[config.mk]
export PLATFORM = ihp-sg13g2
export DESIGN_NAME = minicpu_sequencer_flat
export DESIGN_NICKNAME = d
export VERILOG_FILES = /design/src/rtl/minicpu_pkg.sv /design/src/rtl/minicpu_sequencer_if.sv /design/src/rtl/minicpu_prog_mem.sv /design/src/rtl/minicpu_sequencer.sv /design/src/flat_wrapper.sv
export SDC_FILE = /design/constraint.sdc
export NUM_CORES = 1
export LEC_CHECK = 0
export BUFFER_PORTS_ARGS = -buffer_cell sg13g2_buf_2
export CORE_MARGIN = 24
export CORE_UTILIZATION = 55
export DETAILED_ROUTE_END_ITERATION = 16
export HOLD_SLACK_MARGIN = 0.03
export PLACE_DENSITY = 0.82
export SLEW_MARGIN = 20
export SYNTH_ARGS = -nofsm -noshare
export SYNTH_HDL_FRONTEND = slang
export SYNTH_SLANG_ARGS = --single-unit
[constraint.sdc]
create_clock -name clk -period 2.7 [get_ports clk]
set_input_delay 0 -clock clk [delete_from_list [all_inputs] [get_ports clk]]
set_output_delay 0 -clock clk [all_outputs]
set_load 0.02 [all_outputs]
[src/rtl/minicpu_pkg.sv]
// Shared types and constants for the MiniCPU program sequencer: instruction layout, opcodes, FSM states.
package minicpu_pkg;

  localparam int INSTR_W = 13;

  // Instruction word: {opcode, wr_addr, rd_addr1, rd_addr2, imm}
  localparam int OP_MSB  = 12;
  localparam int OP_LSB  = 10;
  localparam int WR_MSB  = 9;
  localparam int WR_LSB  = 8;
  localparam int RD1_MSB = 7;
  localparam int RD1_LSB = 6;
  localparam int RD2_MSB = 5;
  localparam int RD2_LSB = 4;
  localparam int IMM_MSB = 3;
  localparam int IMM_LSB = 0;

  localparam logic [2:0] NOP_OP  = 3'b000;
  localparam logic [2:0] HALT_OP = 3'b111;

  typedef enum logic [1:0] {
    IDLE  = 2'd0,
    FETCH = 2'd1,
    EXEC  = 2'd2,
    DONE  = 2'd3
  } seq_state_t;

endpackage

[src/rtl/minicpu_sequencer_if.sv]
// Host/CPU-facing bundle of the program sequencer; trace signals exist only with MINICPU_SEQ_TRACE_EN.
interface minicpu_sequencer_if
  import minicpu_pkg::*;
#(
  parameter int PC_W = 4
);
  logic               load_en;
  logic [PC_W-1:0]    load_addr;
  logic [INSTR_W-1:0] load_data;
  logic               start;
  logic               abort;
  logic               busy;
  logic               done;
  logic [PC_W-1:0]    pc;
  logic [3:0]         last_result;
  logic [2:0]         cpu_opcode;
  logic [1:0]         cpu_wr_addr;
  logic [1:0]         cpu_rd_addr1;
  logic [1:0]         cpu_rd_addr2;
  logic [3:0]         cpu_wr_data;
  logic [3:0]         cpu_alu_result;
  logic               cpu_reg_write;
`ifdef MINICPU_SEQ_TRACE_EN
  logic               trace_valid;
  logic [PC_W-1:0]    trace_pc;
  logic [3:0]         trace_result;
  logic               trace_wrote;
  logic [7:0]         instr_count;
`endif

  modport master (
    output load_en, load_addr, load_data, start, abort, cpu_alu_result, cpu_reg_write,
`ifdef MINICPU_SEQ_TRACE_EN
    input  trace_valid, trace_pc, trace_result, trace_wrote, instr_count,
`endif
    input  busy, done, pc, last_result,
           cpu_opcode, cpu_wr_addr, cpu_rd_addr1, cpu_rd_addr2, cpu_wr_data
  );

  modport slave (
    input  load_en, load_addr, load_data, start, abort, cpu_alu_result, cpu_reg_write,
`ifdef MINICPU_SEQ_TRACE_EN
    output trace_valid, trace_pc, trace_result, trace_wrote, instr_count,
`endif
    output busy, done, pc, last_result,
           cpu_opcode, cpu_wr_addr, cpu_rd_addr1, cpu_rd_addr2, cpu_wr_data
  );

endinterface

[src/rtl/minicpu_prog_mem.sv]
// Program memory: synchronous write, registered read with write-through on a same-address collision.
module minicpu_prog_mem
  import minicpu_pkg::*;
#(
  parameter int DEPTH = 16,
  parameter int AW    = $clog2(DEPTH)
) (
  input  logic               clk,
  input  logic               we_i,
  input  logic [AW-1:0]      waddr_i,
  input  logic [INSTR_W-1:0] wdata_i,
  input  logic [AW-1:0]      raddr_i,
  output logic [INSTR_W-1:0] rdata_o
);

  logic [INSTR_W-1:0] mem_q [DEPTH];

  // Forwarding lets a load to mem[0] in the start cycle reach the first fetch.
  always_ff @(posedge clk) begin
    if (we_i) mem_q[waddr_i] <= wdata_i;
    if (we_i && (waddr_i == raddr_i)) rdata_o <= wdata_i;
    else                              rdata_o <= mem_q[raddr_i];
  end

endmodule

[src/rtl/minicpu_sequencer.sv]
// MiniCPU program sequencer: IDLE (load/await start) | FETCH (instr reg holds mem[pc]) | EXEC (drive CPU,
// capture result) | DONE (done pulse). Optional trace outputs enabled by MINICPU_SEQ_TRACE_EN.
module minicpu_sequencer
  import minicpu_pkg::*;
#(
  parameter int         PROG_DEPTH  = 16,
  parameter int         PC_W        = $clog2(PROG_DEPTH),
  parameter logic [2:0] NOP_OPCODE  = NOP_OP,
  parameter logic [2:0] HALT_OPCODE = HALT_OP
) (
  input logic                 clk,
  input logic                 rst,
  minicpu_sequencer_if.slave  bus
);

  localparam logic [PC_W-1:0] PC_LAST = PC_W'(PROG_DEPTH - 1);

  seq_state_t         state_q, state_d;
  logic [PC_W-1:0]    pc_q, pc_d;
  logic [3:0]         last_result_q, last_result_d;
  logic [2:0]         op_q, op_d;
  logic [1:0]         wr_q, wr_d, rd1_q, rd1_d, rd2_q, rd2_d;
  logic [3:0]         imm_q, imm_d;
  logic [INSTR_W-1:0] instr;

  // Read address follows pc_d so the word for the next FETCH is already registered when FETCH begins.
  minicpu_prog_mem #(.DEPTH(PROG_DEPTH), .AW(PC_W)) u_prog_mem (
    .clk     (clk),
    .we_i    ((state_q == IDLE) && bus.load_en),
    .waddr_i (bus.load_addr),
    .wdata_i (bus.load_data),
    .raddr_i (pc_d),
    .rdata_o (instr)
  );

  always_comb begin
    state_d       = state_q;
    pc_d          = pc_q;
    last_result_d = last_result_q;
    op_d          = NOP_OPCODE;
    wr_d          = '0;
    rd1_d         = '0;
    rd2_d         = '0;
    imm_d         = '0;
    case (state_q)
      IDLE: begin
        if (bus.start) begin
          state_d = FETCH;
          pc_d    = '0;
        end
      end
      FETCH: begin
        if (bus.abort) state_d = IDLE;
        else if (instr[OP_MSB:OP_LSB] == HALT_OPCODE) state_d = DONE;
        else begin
          state_d = EXEC;
          op_d    = instr[OP_MSB:OP_LSB];
          wr_d    = instr[WR_MSB:WR_LSB];
          rd1_d   = instr[RD1_MSB:RD1_LSB];
          rd2_d   = instr[RD2_MSB:RD2_LSB];
          imm_d   = instr[IMM_MSB:IMM_LSB];
        end
      end
      EXEC: begin
        last_result_d = bus.cpu_alu_result;
        if (bus.abort) state_d = IDLE;
        else if (pc_q == PC_LAST) state_d = DONE;
        else begin
          pc_d    = pc_q + 1'b1;
          state_d = FETCH;
        end
      end
      DONE:    state_d = IDLE;
      default: state_d = IDLE;
    endcase
  end

  always_ff @(posedge clk) begin
    if (rst) begin
      state_q       <= IDLE;
      pc_q          <= '0;
      last_result_q <= '0;
      op_q          <= NOP_OPCODE;
      wr_q          <= '0;
      rd1_q         <= '0;
      rd2_q         <= '0;
      imm_q         <= '0;
    end else begin
      state_q       <= state_d;
      pc_q          <= pc_d;
      last_result_q <= last_result_d;
      op_q          <= op_d;
      wr_q          <= wr_d;
      rd1_q         <= rd1_d;
      rd2_q         <= rd2_d;
      imm_q         <= imm_d;
    end
  end

  assign bus.busy         = (state_q == FETCH) || (state_q == EXEC);
  assign bus.done         = (state_q == DONE);
  assign bus.pc           = pc_q;
  assign bus.last_result  = last_result_q;
  assign bus.cpu_opcode   = op_q;
  assign bus.cpu_wr_addr  = wr_q;
  assign bus.cpu_rd_addr1 = rd1_q;
  assign bus.cpu_rd_addr2 = rd2_q;
  assign bus.cpu_wr_data  = imm_q;

`ifdef MINICPU_SEQ_TRACE_EN
  logic [7:0] instr_count_q, instr_count_d;
  logic       exec_now;

  assign exec_now = (state_q == EXEC);

  always_comb begin
    instr_count_d = instr_count_q;
    if ((state_q == IDLE) && bus.start) instr_count_d = '0;
    else if (exec_now && (instr_count_q != 8'hFF)) instr_count_d = instr_count_q + 8'd1;
  end

  always_ff @(posedge clk) begin
    if (rst) instr_count_q <= '0;
    else     instr_count_q <= instr_count_d;
  end

  assign bus.trace_valid  = exec_now;
  assign bus.trace_pc     = exec_now ? pc_q : '0;
  assign bus.trace_result = exec_now ? bus.cpu_alu_result : '0;
  assign bus.trace_wrote  = exec_now & bus.cpu_reg_write;
  assign bus.instr_count  = instr_count_q;
`else
  logic unused_reg_write;
  assign unused_reg_write = bus.cpu_reg_write;
`endif

endmodule

[src/flat_wrapper.sv]
// flat-port wrapper written by rule: the top's interface ports become plain ports
module minicpu_sequencer_flat import minicpu_pkg::*;
#(
  parameter int         PROG_DEPTH  = 16,
  parameter int         PC_W        = $clog2(PROG_DEPTH),
  parameter logic [2:0] NOP_OPCODE  = NOP_OP,
  parameter logic [2:0] HALT_OPCODE = HALT_OP
)
  (clk, rst, bus_load_en, bus_load_addr, bus_load_data, bus_start, bus_abort, bus_cpu_alu_result, bus_cpu_reg_write, bus_busy, bus_done, bus_pc, bus_last_result, bus_cpu_opcode, bus_cpu_wr_addr, bus_cpu_rd_addr1, bus_cpu_rd_addr2, bus_cpu_wr_data);
  minicpu_sequencer_if #(.PC_W(PC_W)) bus_i ();
  input logic clk;
  input logic rst;
  input wire logic [$bits(bus_i.load_en)-1:0] bus_load_en;
  input wire logic [$bits(bus_i.load_addr)-1:0] bus_load_addr;
  input wire logic [$bits(bus_i.load_data)-1:0] bus_load_data;
  input wire logic [$bits(bus_i.start)-1:0] bus_start;
  input wire logic [$bits(bus_i.abort)-1:0] bus_abort;
  input wire logic [$bits(bus_i.cpu_alu_result)-1:0] bus_cpu_alu_result;
  input wire logic [$bits(bus_i.cpu_reg_write)-1:0] bus_cpu_reg_write;
  output wire logic [$bits(bus_i.busy)-1:0] bus_busy;
  output wire logic [$bits(bus_i.done)-1:0] bus_done;
  output wire logic [$bits(bus_i.pc)-1:0] bus_pc;
  output wire logic [$bits(bus_i.last_result)-1:0] bus_last_result;
  output wire logic [$bits(bus_i.cpu_opcode)-1:0] bus_cpu_opcode;
  output wire logic [$bits(bus_i.cpu_wr_addr)-1:0] bus_cpu_wr_addr;
  output wire logic [$bits(bus_i.cpu_rd_addr1)-1:0] bus_cpu_rd_addr1;
  output wire logic [$bits(bus_i.cpu_rd_addr2)-1:0] bus_cpu_rd_addr2;
  output wire logic [$bits(bus_i.cpu_wr_data)-1:0] bus_cpu_wr_data;
  assign bus_i.load_en = bus_load_en;
  assign bus_i.load_addr = bus_load_addr;
  assign bus_i.load_data = bus_load_data;
  assign bus_i.start = bus_start;
  assign bus_i.abort = bus_abort;
  assign bus_i.cpu_alu_result = bus_cpu_alu_result;
  assign bus_i.cpu_reg_write = bus_cpu_reg_write;
  assign bus_busy = bus_i.busy;
  assign bus_done = bus_i.done;
  assign bus_pc = bus_i.pc;
  assign bus_last_result = bus_i.last_result;
  assign bus_cpu_opcode = bus_i.cpu_opcode;
  assign bus_cpu_wr_addr = bus_i.cpu_wr_addr;
  assign bus_cpu_rd_addr1 = bus_i.cpu_rd_addr1;
  assign bus_cpu_rd_addr2 = bus_i.cpu_rd_addr2;
  assign bus_cpu_wr_data = bus_i.cpu_wr_data;
  minicpu_sequencer #(.PROG_DEPTH(PROG_DEPTH), .PC_W(PC_W), .NOP_OPCODE(NOP_OPCODE), .HALT_OPCODE(HALT_OPCODE)) u_core (.clk(clk), .rst(rst), .bus(bus_i));
endmodule
==> results of run 1 <==
## cells in the mapped netlist (2+ instances only)
cell type,count,share of area [%]
a21oi_1,11,0.51
a22oi_1,2,0.11
and2_1,3,0.14
buf_1,38,1.4
buf_16,2,0.47
buf_2,24,1.1
buf_4,2,0.15
buf_8,4,0.48
dfrbpq_1,235,59
inv_1,6,0.17
mux2_1,211,20
mux2_2,2,0.20
mux4_1,63,12
nand2_1,19,0.71
nand2_2,2,0.11
nand2b_1,5,0.23
nand2b_2,3,0.22
nand4_1,4,0.22
nor2_1,5,0.19
nor2_2,10,0.56
nor2b_1,5,0.23
nor2b_2,12,0.78
nor3_1,4,0.19
o21ai_1,4,0.19
## per-stage QoR
stage | instances | util [%] | power (mW) | setup WS (ps)
finish | 1023 | 67.2 | 9.89 | 754
global route | 1023 | 67.2 | 10.2 | 644
CTS | 1023 | 67.2 | 9.91 | 744
detailed placement | 962 | 61.4 | 6.85 | 763
global placement | 962 | 61.4 | 6.82 | 761
floorplan | 918 | - | 6.64 | 1460
## layer usage
layer / routed length, µm / vias up / global-route usage [%]
Metal1: - / 3182 / -
Metal2: 17600 / 2772 / 19.5
Metal3: 13800 / 81 / 12.3
Metal4: 722 / 0 / 0
Metal5: 0 / - / 0
## flip-flops by register name, summed over array words and instances, names as in the netlist, named ones only
register / flops
u_core.u_prog_mem.mem_q: 208
u_core.bus.cpu_wr_data: 4
u_core.bus.last_result: 4
u_core.bus.pc: 4
u_core.bus.cpu_opcode: 3
u_core.bus.cpu_rd_addr1: 2
u_core.bus.cpu_rd_addr2: 2
u_core.bus.cpu_wr_addr: 2
u_core.state_q: 2
## cell usage in the layout, fill, tap and decap left out, types with 9 or more instances in the layout
| cell type | Yosys | routed |
|---|---|---|
| a21oi_1 | 11 | 11 |
| buf_1 | 38 | 51 |
| buf_16 | 2 | 33 |
| buf_2 | 24 | 63 |
| buf_8 | 4 | 9 |
| dfrbpq_1 | 235 | 235 |
| dlygate4sd3_1 | 0 | 19 |
| mux2_1 | 211 | 211 |
| mux4_1 | 63 | 63 |
| nand2_1 | 19 | 19 |
| nor2_2 | 10 | 10 |
| nor2b_2 | 12 | 12 |
| tiehi | 1 | 235 |
## cell type report
class	instances	area [µm²]
sequential	235	11500
fill	1474	11400
multi-input combinational	372	7210
clock buffer	42	1710
tie	235	1710
timing repair buffer	133	1250
inverter	6	32.7
## worst max-delay path, cell delays in order, from the launching register on
cell,delay [ps]
dfrbpq_1,380
buf_2,240
buf_2,240
buf_1,360
mux4_1,330
mux4_1,180
nor2b_2,90
## path summary, 6_finish.rpt
check                                              start  slack (ps)                                       to  depth (start not counted)
setup / recovery                                    flop         750     u_core.bus.cpu_wr_addr[1]$_SDFF_PP0_                          6
hold reg to reg   u_core.bus.last_result[1]$_SDFFE_PP0P_         300   u_core.bus.last_result[1]$_SDFFE_PP0P_                          2
setup reg to reg                                    flop         750     u_core.bus.cpu_wr_addr[1]$_SDFF_PP0_                          6
hold / removal                          bus_load_data[1]          70  u_core.u_prog_mem.mem_q[7][1]$_DFFE_PP_                          3
## what timing repair did
action,4_1_cts,5_1_grt
hold buffers,19,0
endpoints found under the hold margin,47,0
setup buffers,0,0
## report_power, final
part | internal (mW) | switching (mW) | total (mW)
Clock | 2.02 | 1.03 | 3.04
Combinational | 0.606 | 0.262 | 0.868
Sequential | 5.72 | 0.258 | 5.98
## kinds of logic (layout without fill, tap and decap cells)
group	Yosys count	in the layout	synth area share [%]
compound gates	18	18	0.885
mux	276	276	32.2
flops	235	235	59.1
buf+inv	76	181	3.80
other cells	1	235	0.0373
simple gates	78	78	3.97
==> results.ini, run 1 <==
[timing]
hold_viol_final = 0
tightestPinTransition_ps = 443
slew_violations = 0
period_share_pct = 72.1
max_freq_ghz = 0.514
rsz0062_at_grt = no
fanout_violations = 0
period_minus_slack_ps = 1950
slew_headroom_pct = 82.3
hold_slack_ps = 74.2
setup-violations-final = 0
tns_ps = 0
skew_ps = 10.1

[drt]
drc_errors = 0
vias_per_cell = 5.90
drt-pass1-iter-count = 4
initialDrtViolationCount = 332
ant_nets = 0
wl_per_cell_um = 31.4
vias = 6035
routed_wl_mm = 32.1

[die]
die-area_mm2 = 0.0558
io_pins = 50
tap_cells = 0
die_height_um = 236
core_mm2 = 0.0349
placementRows = 49
floorplan.initialDensity_pct = 55.9
die_w_um = 236

[finish]
stdcell_area_mm2 = 0.0234
area_growth_pct = 20.3
drive_above_1_share_pct = 13.2
n_antenna_cell = 0
nets = 1049

[pwr]
leakage_nw = 894
ir_drop_mv = 5.07
p_per_area_mw_per_mm2 = 422

[min_path]
hold_class = in2reg

[synthesis]
avgSynthCellArea_um2 = 28.5
yosysSeqAreaShare_pct = 59.1
ys_warn_count = 1
mappedNetlistArea_mm2 = 0.0195
yosys.cell_types.count = 32
ys.flop_type = dfrbpq_1
synth-seq-cells = 235
synthCells = 684

[setup_path]
critPathCaptureType = flop
required_ps = 2870
start_kind = flop
crit_type = reg2reg
arrival_ps = 2110
cp_max_fo = 8

[cts]
numClockSinks = 235
clockRootBuffer = buf_8
worstSkewPairLatency_ps = 300
cts.clk_slew.worst_paths_ps = 20
cts_resized = 0
cts_buffer_depth = 3
cts_made_buffers = 39
htree_levels = 3
tritoncts = built

[grt]
grt_max_degree = 9
antenna_found_initial = 0
grt.overflow.total = 0
grt_pass1_wl_mm = 48.9
grtUsageTotal_pct = 7.74
grt_pass1_vias = 6502

[status]
status = finished, final reports clean

[place]
place_congestion = 0.456
numPortBuffers = 48
hpwlAfterDp_mm = 22.9
placed_area_mm2 = 0.0214

[flow_run]
drv_cap = 0

Note: power is estimated with default switching activity, not from simulation.
==> run 2: changes to the inputs <==
==> constraint.sdc (replaced) <==
create_clock -name clk -period 2.01 [get_ports clk]
set_input_delay 0 -clock clk [delete_from_list [all_inputs] [get_ports clk]]
set_output_delay 0 -clock clk [all_outputs]
set_load 0.02 [all_outputs]
==> run 2 against run 1 <==
Via count rose by 0.98%; clock skew fell by 3.2 ps; utilization rose by 0.60 points; non-clock buffer count rose by 16; cell area rose by 0.89%; die area did not move; critical path depth rose by 2; largest power group unchanged.
==> results.ini, run 2 (same netlist as run 1, synthesis figures left out) <==
[status]
status = finished, final reports clean

[cts]
clockRootBuffer = buf_8
cts_made_buffers = 39  ; unchanged
worstSkewPairLatency_ps = 290  ; about the same
numClockSinks = 235  ; unchanged
cts_buffer_depth = 3  ; unchanged
cts.clk_slew.worst_paths_ps = 20  ; about the same
htree_levels = 3  ; unchanged
tritoncts = built
cts_resized = 0  ; unchanged

[finish]
area_growth_pct = 21.4
largest_register_ff_count = 208  ; unchanged
max_flop_register = u_core.u_prog_mem.mem_q
nets = 1065  ; +1.5%
drive_above_1_share_pct = 13.6  ; +0.37 points
final_cell_mix = dfrbpq_1 (235), tiehi (235), mux2_1 (211)
n_antenna_cell = 0  ; unchanged

[setup_path]
cp_max_fo = 7  ; -1
critPathSlowestCell = dfrbpq_1
start_kind = flop
cp_cell_sequence = buf_4 > buf_8 > mux4_1 > mux2_2 > nand2_2 > a221oi_1 > buf_1 > a21oi_1
timing.rr.end = u_core.bus.cpu_opcode[0]$_SDFF_PP0_
cpPeakStageDelay_ps = 370  ; about the same
arrival_ps = 1870  ; -240 ps
reg2regPathDepth = 8  ; +2
required_ps = 2170  ; -700 ps
crit_type = reg2reg
critPathCaptureType = flop
r2r_slack_ps = 300  ; -450 ps

[timing]
rsz0062_at_grt = no
fanout_violations = 0  ; unchanged
setup-violations-final = 0  ; unchanged
skew_ps = 6.92  ; -3.20 ps
hold_viol_final = 0  ; unchanged
hold_slack_ps = 67.1  ; -7.07 ps
tightestPinTransition_ps = 407  ; -35.4 ps
period_minus_slack_ps = 1710  ; -237 ps
slew_headroom_pct = 83.7  ; +1.4 points
setup_ws_ps = 301  ; -453 ps
slew_violations = 0  ; unchanged
period_share_pct = 85.0  ; +13 points
max_freq_ghz = 0.585  ; +14%
tns_ps = 0  ; unchanged

[die]
io_pins = 50  ; unchanged
die-area_mm2 = 0.0558  ; unchanged
tap_cells = 0  ; unchanged
placementRows = 49  ; unchanged
die_w_um = 236  ; unchanged
floorplan.initialDensity_pct = 55.9  ; unchanged
die_height_um = 236  ; unchanged
core_mm2 = 0.0349  ; unchanged

[drt]
initialDrtViolationCount = 335  ; +0.90%
drt-pass1-iter-count = 6  ; +2
vias_per_cell = 5.87  ; -0.58%
drc_errors = 0  ; unchanged
routed_wl_mm = 32.7  ; +1.7%
wl_per_cell_um = 31.4  ; +0.15%
ant_nets = 0  ; unchanged
vias = 6094  ; +0.98%

[grt]
grt_max_degree = 9  ; unchanged
grt_pass1_wl_mm = 49.4  ; +1.0%
grtUsageTotal_pct = 7.86  ; +0.12 points
grt_pass1_vias = 6620  ; +1.8%
antenna_found_initial = 0  ; unchanged
grt.overflow.total = 0  ; unchanged

[place]
numPortBuffers = 48  ; unchanged
post-place-ws_ps = 312  ; -451 ps
place_congestion = 0.455  ; -0.22%
hpwlAfterDp_mm = 23.5  ; +2.3%

[min_path]
hold_class = in2reg
hold_start = rst
hold_path_depth = 3  ; unchanged
holdPathEnd = u_core.bus.pc[0]$_SDFF_PP0_

[pwr]
leakage_nw = 894  ; about the same
ir_drop_mv = 7.73  ; +52%
p_per_area_mw_per_mm2 = 563  ; +33%

[flow_run]
drv_cap = 0  ; unchanged

-- run 2: worst max-delay path, delay by kind of cell, from the launching register on --
kind / cells / cell delay, ps
compound gates: 2 / 250
buf+inv: 3 / 630
flops: 1 / 370
mux: 2 / 270
simple gates: 1 / 50
-- run 2: layer usage --
| metal | global-route usage, % | routed length, µm |
|---|---|---|
| Metal2 | 20.4 | 18700 |
| Metal3 | 11.9 | 13600 |
| Metal4 | 0 | 286 |
| Metal5 | 0 | 0 |
-- run 2: power breakdown --
| group | switching, mW | internal (mW) | total, mW |
|---|---|---|---|
| Combinational | 0.360 | 0.815 | 1.18 |
| Clock | 1.37 | 2.71 | 4.07 |
| Sequential | 0.365 | 7.68 | 8.05 |
| Total | 2.09 | 11.2 | 13.3 |
-- run 2: through the flow --
stage                     util, %  std cells  total power [mW]  area [µm²]
after floorplan                 -        918              8.92       21200
after global placement       61.9        975              9.15       21600
after detailed placement     61.9        975              9.22       21600
after CTS                    67.8       1039              13.3       23600
after global routing         67.8       1039              13.7       23600
final                        67.8       1039              13.3       23600
-- run 2: how the worst max path moves through the flow --
stage	start	to	cells after the start
2_1_floorplan	flop	u_core.bus.cpu_rd_addr1[0]$_SDFF_PP0_	8
3_3_place_gp	flop	u_core.bus.cpu_opcode[0]$_SDFF_PP0_	8
3_5_place_dp	flop	u_core.bus.cpu_wr_data[3]$_SDFF_PP0_	8
4_1_cts	flop	u_core.bus.cpu_opcode[0]$_SDFF_PP0_	8
5_1_grt	flop	u_core.bus.cpu_rd_addr2[1]$_SDFF_PP0_	8
6_report	flop	u_core.bus.cpu_opcode[0]$_SDFF_PP0_	8
-- run 2: final cells by class --
cell class | instances | area [µm²]
clock buffers | 42 | 1710
fillers | 1407 | 11200
inverters | 6 | 32.7
multi-input cells | 372 | 7210
flip-flops and latches | 235 | 11500
tie cells | 235 | 1710
repair buffers | 149 | 1460
-- run 2: what timing repair did --
action / 4_1_cts / 5_1_grt
setup buffers: 0 / 0
hold endpoints to repair: 36 / 0
hold buffers: 22 / 0
==> run 3: changes to the inputs <==
==> constraint.sdc (replaced) <==
create_clock -name clk -period 2.01 [get_ports clk]
set_input_delay 0.1005 -clock clk [delete_from_list [all_inputs] [get_ports clk]]
set_output_delay 0.1005 -clock clk [all_outputs]
set_load 0.02 [all_outputs]
==> run 3 against run 2 <==
Combinational power hardly changed; critical path depth unchanged; total power hardly changed; maximum frequency is 3.1% lower.
==> results.ini, run 3 (same netlist as run 1, synthesis figures left out) <==
[drt]
routed_wl_mm = 32.2  ; -1.4%
drt-pass1-iter-count = 4  ; -2
initialDrtViolationCount = 320  ; -4.5%
drc_errors = 0  ; unchanged
ant_nets = 0  ; unchanged
vias_per_cell = 5.84  ; -0.50%
vias = 6040  ; -0.89%
wl_per_cell_um = 31.1  ; -1.0%

[setup_path]
arrival_ps = 1920  ; +50 ps
critPathCaptureType = flop
reg2regPathDepth = 8  ; unchanged
cp_cell_sequence = buf_8 > buf_2 > mux4_1 > mux2_1 > nand2_1 > a221oi_1 > buf_1 > a21oi_1
cpPeakStageDelay_ps = 360  ; about the same
critPathSlowestCell = dfrbpq_1
start_kind = flop
crit_type = reg2reg
timing.rr.end = u_core.bus.cpu_opcode[1]$_SDFF_PP0_
path_buf_inv = 3  ; unchanged
required_ps = 2170  ; about the same
r2r_slack_ps = 250  ; -50 ps
cp_max_fo = 8  ; +1
cpLargestDelayFamily = buffers and inverters

[grt]
grt_pass1_wl_mm = 48.9  ; -0.93%
antenna_found_initial = 0  ; unchanged
grt.overflow.total = 0  ; unchanged
grtUsageTotal_pct = 7.74  ; -0.12 points
grt_max_degree = 9  ; unchanged
grt_pass1_vias = 6582  ; -0.57%

[min_path]
hold_path_depth = 2  ; -1
hold_class = in2reg
hold_start = bus_load_data[7]
holdPathEnd = u_core.u_prog_mem.mem_q[13][7]$_DFFE_PP_

[cts]
tritoncts = built
cts_made_buffers = 39  ; unchanged
worstSkewPairLatency_ps = 290  ; about the same
clockRootBuffer = buf_8
htree_levels = 3  ; unchanged
post-cts-setup-buffers = 0  ; unchanged
cts_buffer_depth = 3  ; unchanged
numClockSinks = 235  ; unchanged
cts.clk_slew.worst_paths_ps = 20  ; about the same

[finish]
final_cell_mix = dfrbpq_1 (235), tiehi (235), mux2_1 (211)
max_flop_register = u_core.u_prog_mem.mem_q
fin_util_pct = 67.6  ; -0.19 points
drive_above_1_share_pct = 13.7  ; +0.15 points
n_fill_cell = 1445  ; +2.7%
area_growth_pct = 21.0
n_antenna_cell = 0  ; unchanged
largest_register_ff_count = 208  ; unchanged
nets = 1061  ; -0.38%

[place]
place_congestion = 0.457  ; +0.44%
numPortBuffers = 48  ; unchanged
hpwlAfterDp_mm = 23.1  ; -1.5%

[timing]
max_freq_ghz = 0.567  ; -3.1%
tns_ps = 0  ; unchanged
rsz0062_at_grt = no
period_share_pct = 87.7  ; +2.7 points
period_minus_slack_ps = 1760  ; +53.8 ps
hold_slack_ps = 53.6  ; -13.4 ps
skew_ps = 9.94  ; +3.01 ps
slew_violations = 0  ; unchanged
setup-violations-final = 0  ; unchanged
tightestPinTransition_ps = 361  ; -46.5 ps
fanout_violations = 0  ; unchanged
slew_headroom_pct = 85.6  ; +1.9 points
hold_viol_final = 0  ; unchanged

[pwr]
p_per_area_mw_per_mm2 = 564  ; +0.18%
leakage_nw = 891  ; -0.27%
ir_drop_mv = 6.34  ; -18%

[die]
placementRows = 49  ; unchanged
die_w_um = 236  ; unchanged
die_height_um = 236  ; unchanged
tap_cells = 0  ; unchanged
floorplan.initialDensity_pct = 55.9  ; unchanged
io_pins = 50  ; unchanged
core_mm2 = 0.0349  ; unchanged
die-area_mm2 = 0.0558  ; unchanged

[flow_run]
drv_cap = 0  ; unchanged

[status]
status = finished, final reports clean

run 3: changes by cell type in the layout (fill, tap and decap cells not counted):
cell,previous run,this run
dlygate4sd3_1,22,19
buf_1,58,56
buf_2,64,67
buf_4,2,0
run 3: metrics by stage:
stage | total power, mW | cell area [µm²] | setup WS, ps | cells
5_1_grt | 13.6 | 23600 | 144 | 1035
3_5_place_dp | 9.21 | 21500 | 299 | 974
2_1_floorplan | 8.92 | 21200 | 770 | 918
4_1_cts | 13.3 | 23600 | 262 | 1034
3_3_place_gp | 9.15 | 21500 | 277 | 974
6_report | 13.3 | 23600 | 247 | 1035
run 3: repair_timing:
| action | CTS | global route |
|---|---|---|
| gates resized for setup | 0 | 0 |
| hold buffers | 18 | 1 |
| hold endpoints to repair | 28 | 3 |
| setup endpoints to repair | 0 | 0 |
run 3: worst max-delay path by stage:
stage / startpoint / endpoint / slack (ps) / cells after the start
2_1_floorplan: flop / u_core.bus.cpu_rd_addr1[0]$_SDFF_PP0_ / 770 / 8
3_3_place_gp: flop / u_core.bus.cpu_rd_addr2[1]$_SDFF_PP0_ / 280 / 8
3_5_place_dp: flop / u_core.bus.cpu_rd_addr2[1]$_SDFF_PP0_ / 300 / 8
4_1_cts: flop / u_core.bus.cpu_rd_addr2[1]$_SDFF_PP0_ / 260 / 8
5_1_grt: flop / u_core.bus.cpu_wr_data[2]$_SDFF_PP0_ / 140 / 8
6_report: flop / u_core.bus.cpu_opcode[1]$_SDFF_PP0_ / 250 / 8
run 3: cell type report:
class,count,area [µm²],area share [%]
inverters,6,32.7,0.139
tie cells,235,1710,7.24
clock buffers,42,1710,7.25
multi-input cells,372,7210,30.6
repair buffers,145,1400,5.92
flip-flops and latches,235,11500,48.8
run 3: routing by layer:
metal,up-vias,global-route usage (%),part of all wire (%),routed length [µm]
Metal5,-,0,0,0
Metal4,0,0.118,1.8,592
Metal3,84,11.8,41,13300
Metal2,2748,20.0,57,18300
Metal1,3208,-,-,-
run 3: report_power, final:
part	switching (mW)	internal [mW]	total, mW
registers	0.350	7.68	8.03
clock network	1.38	2.71	4.09
logic	0.351	0.813	1.16
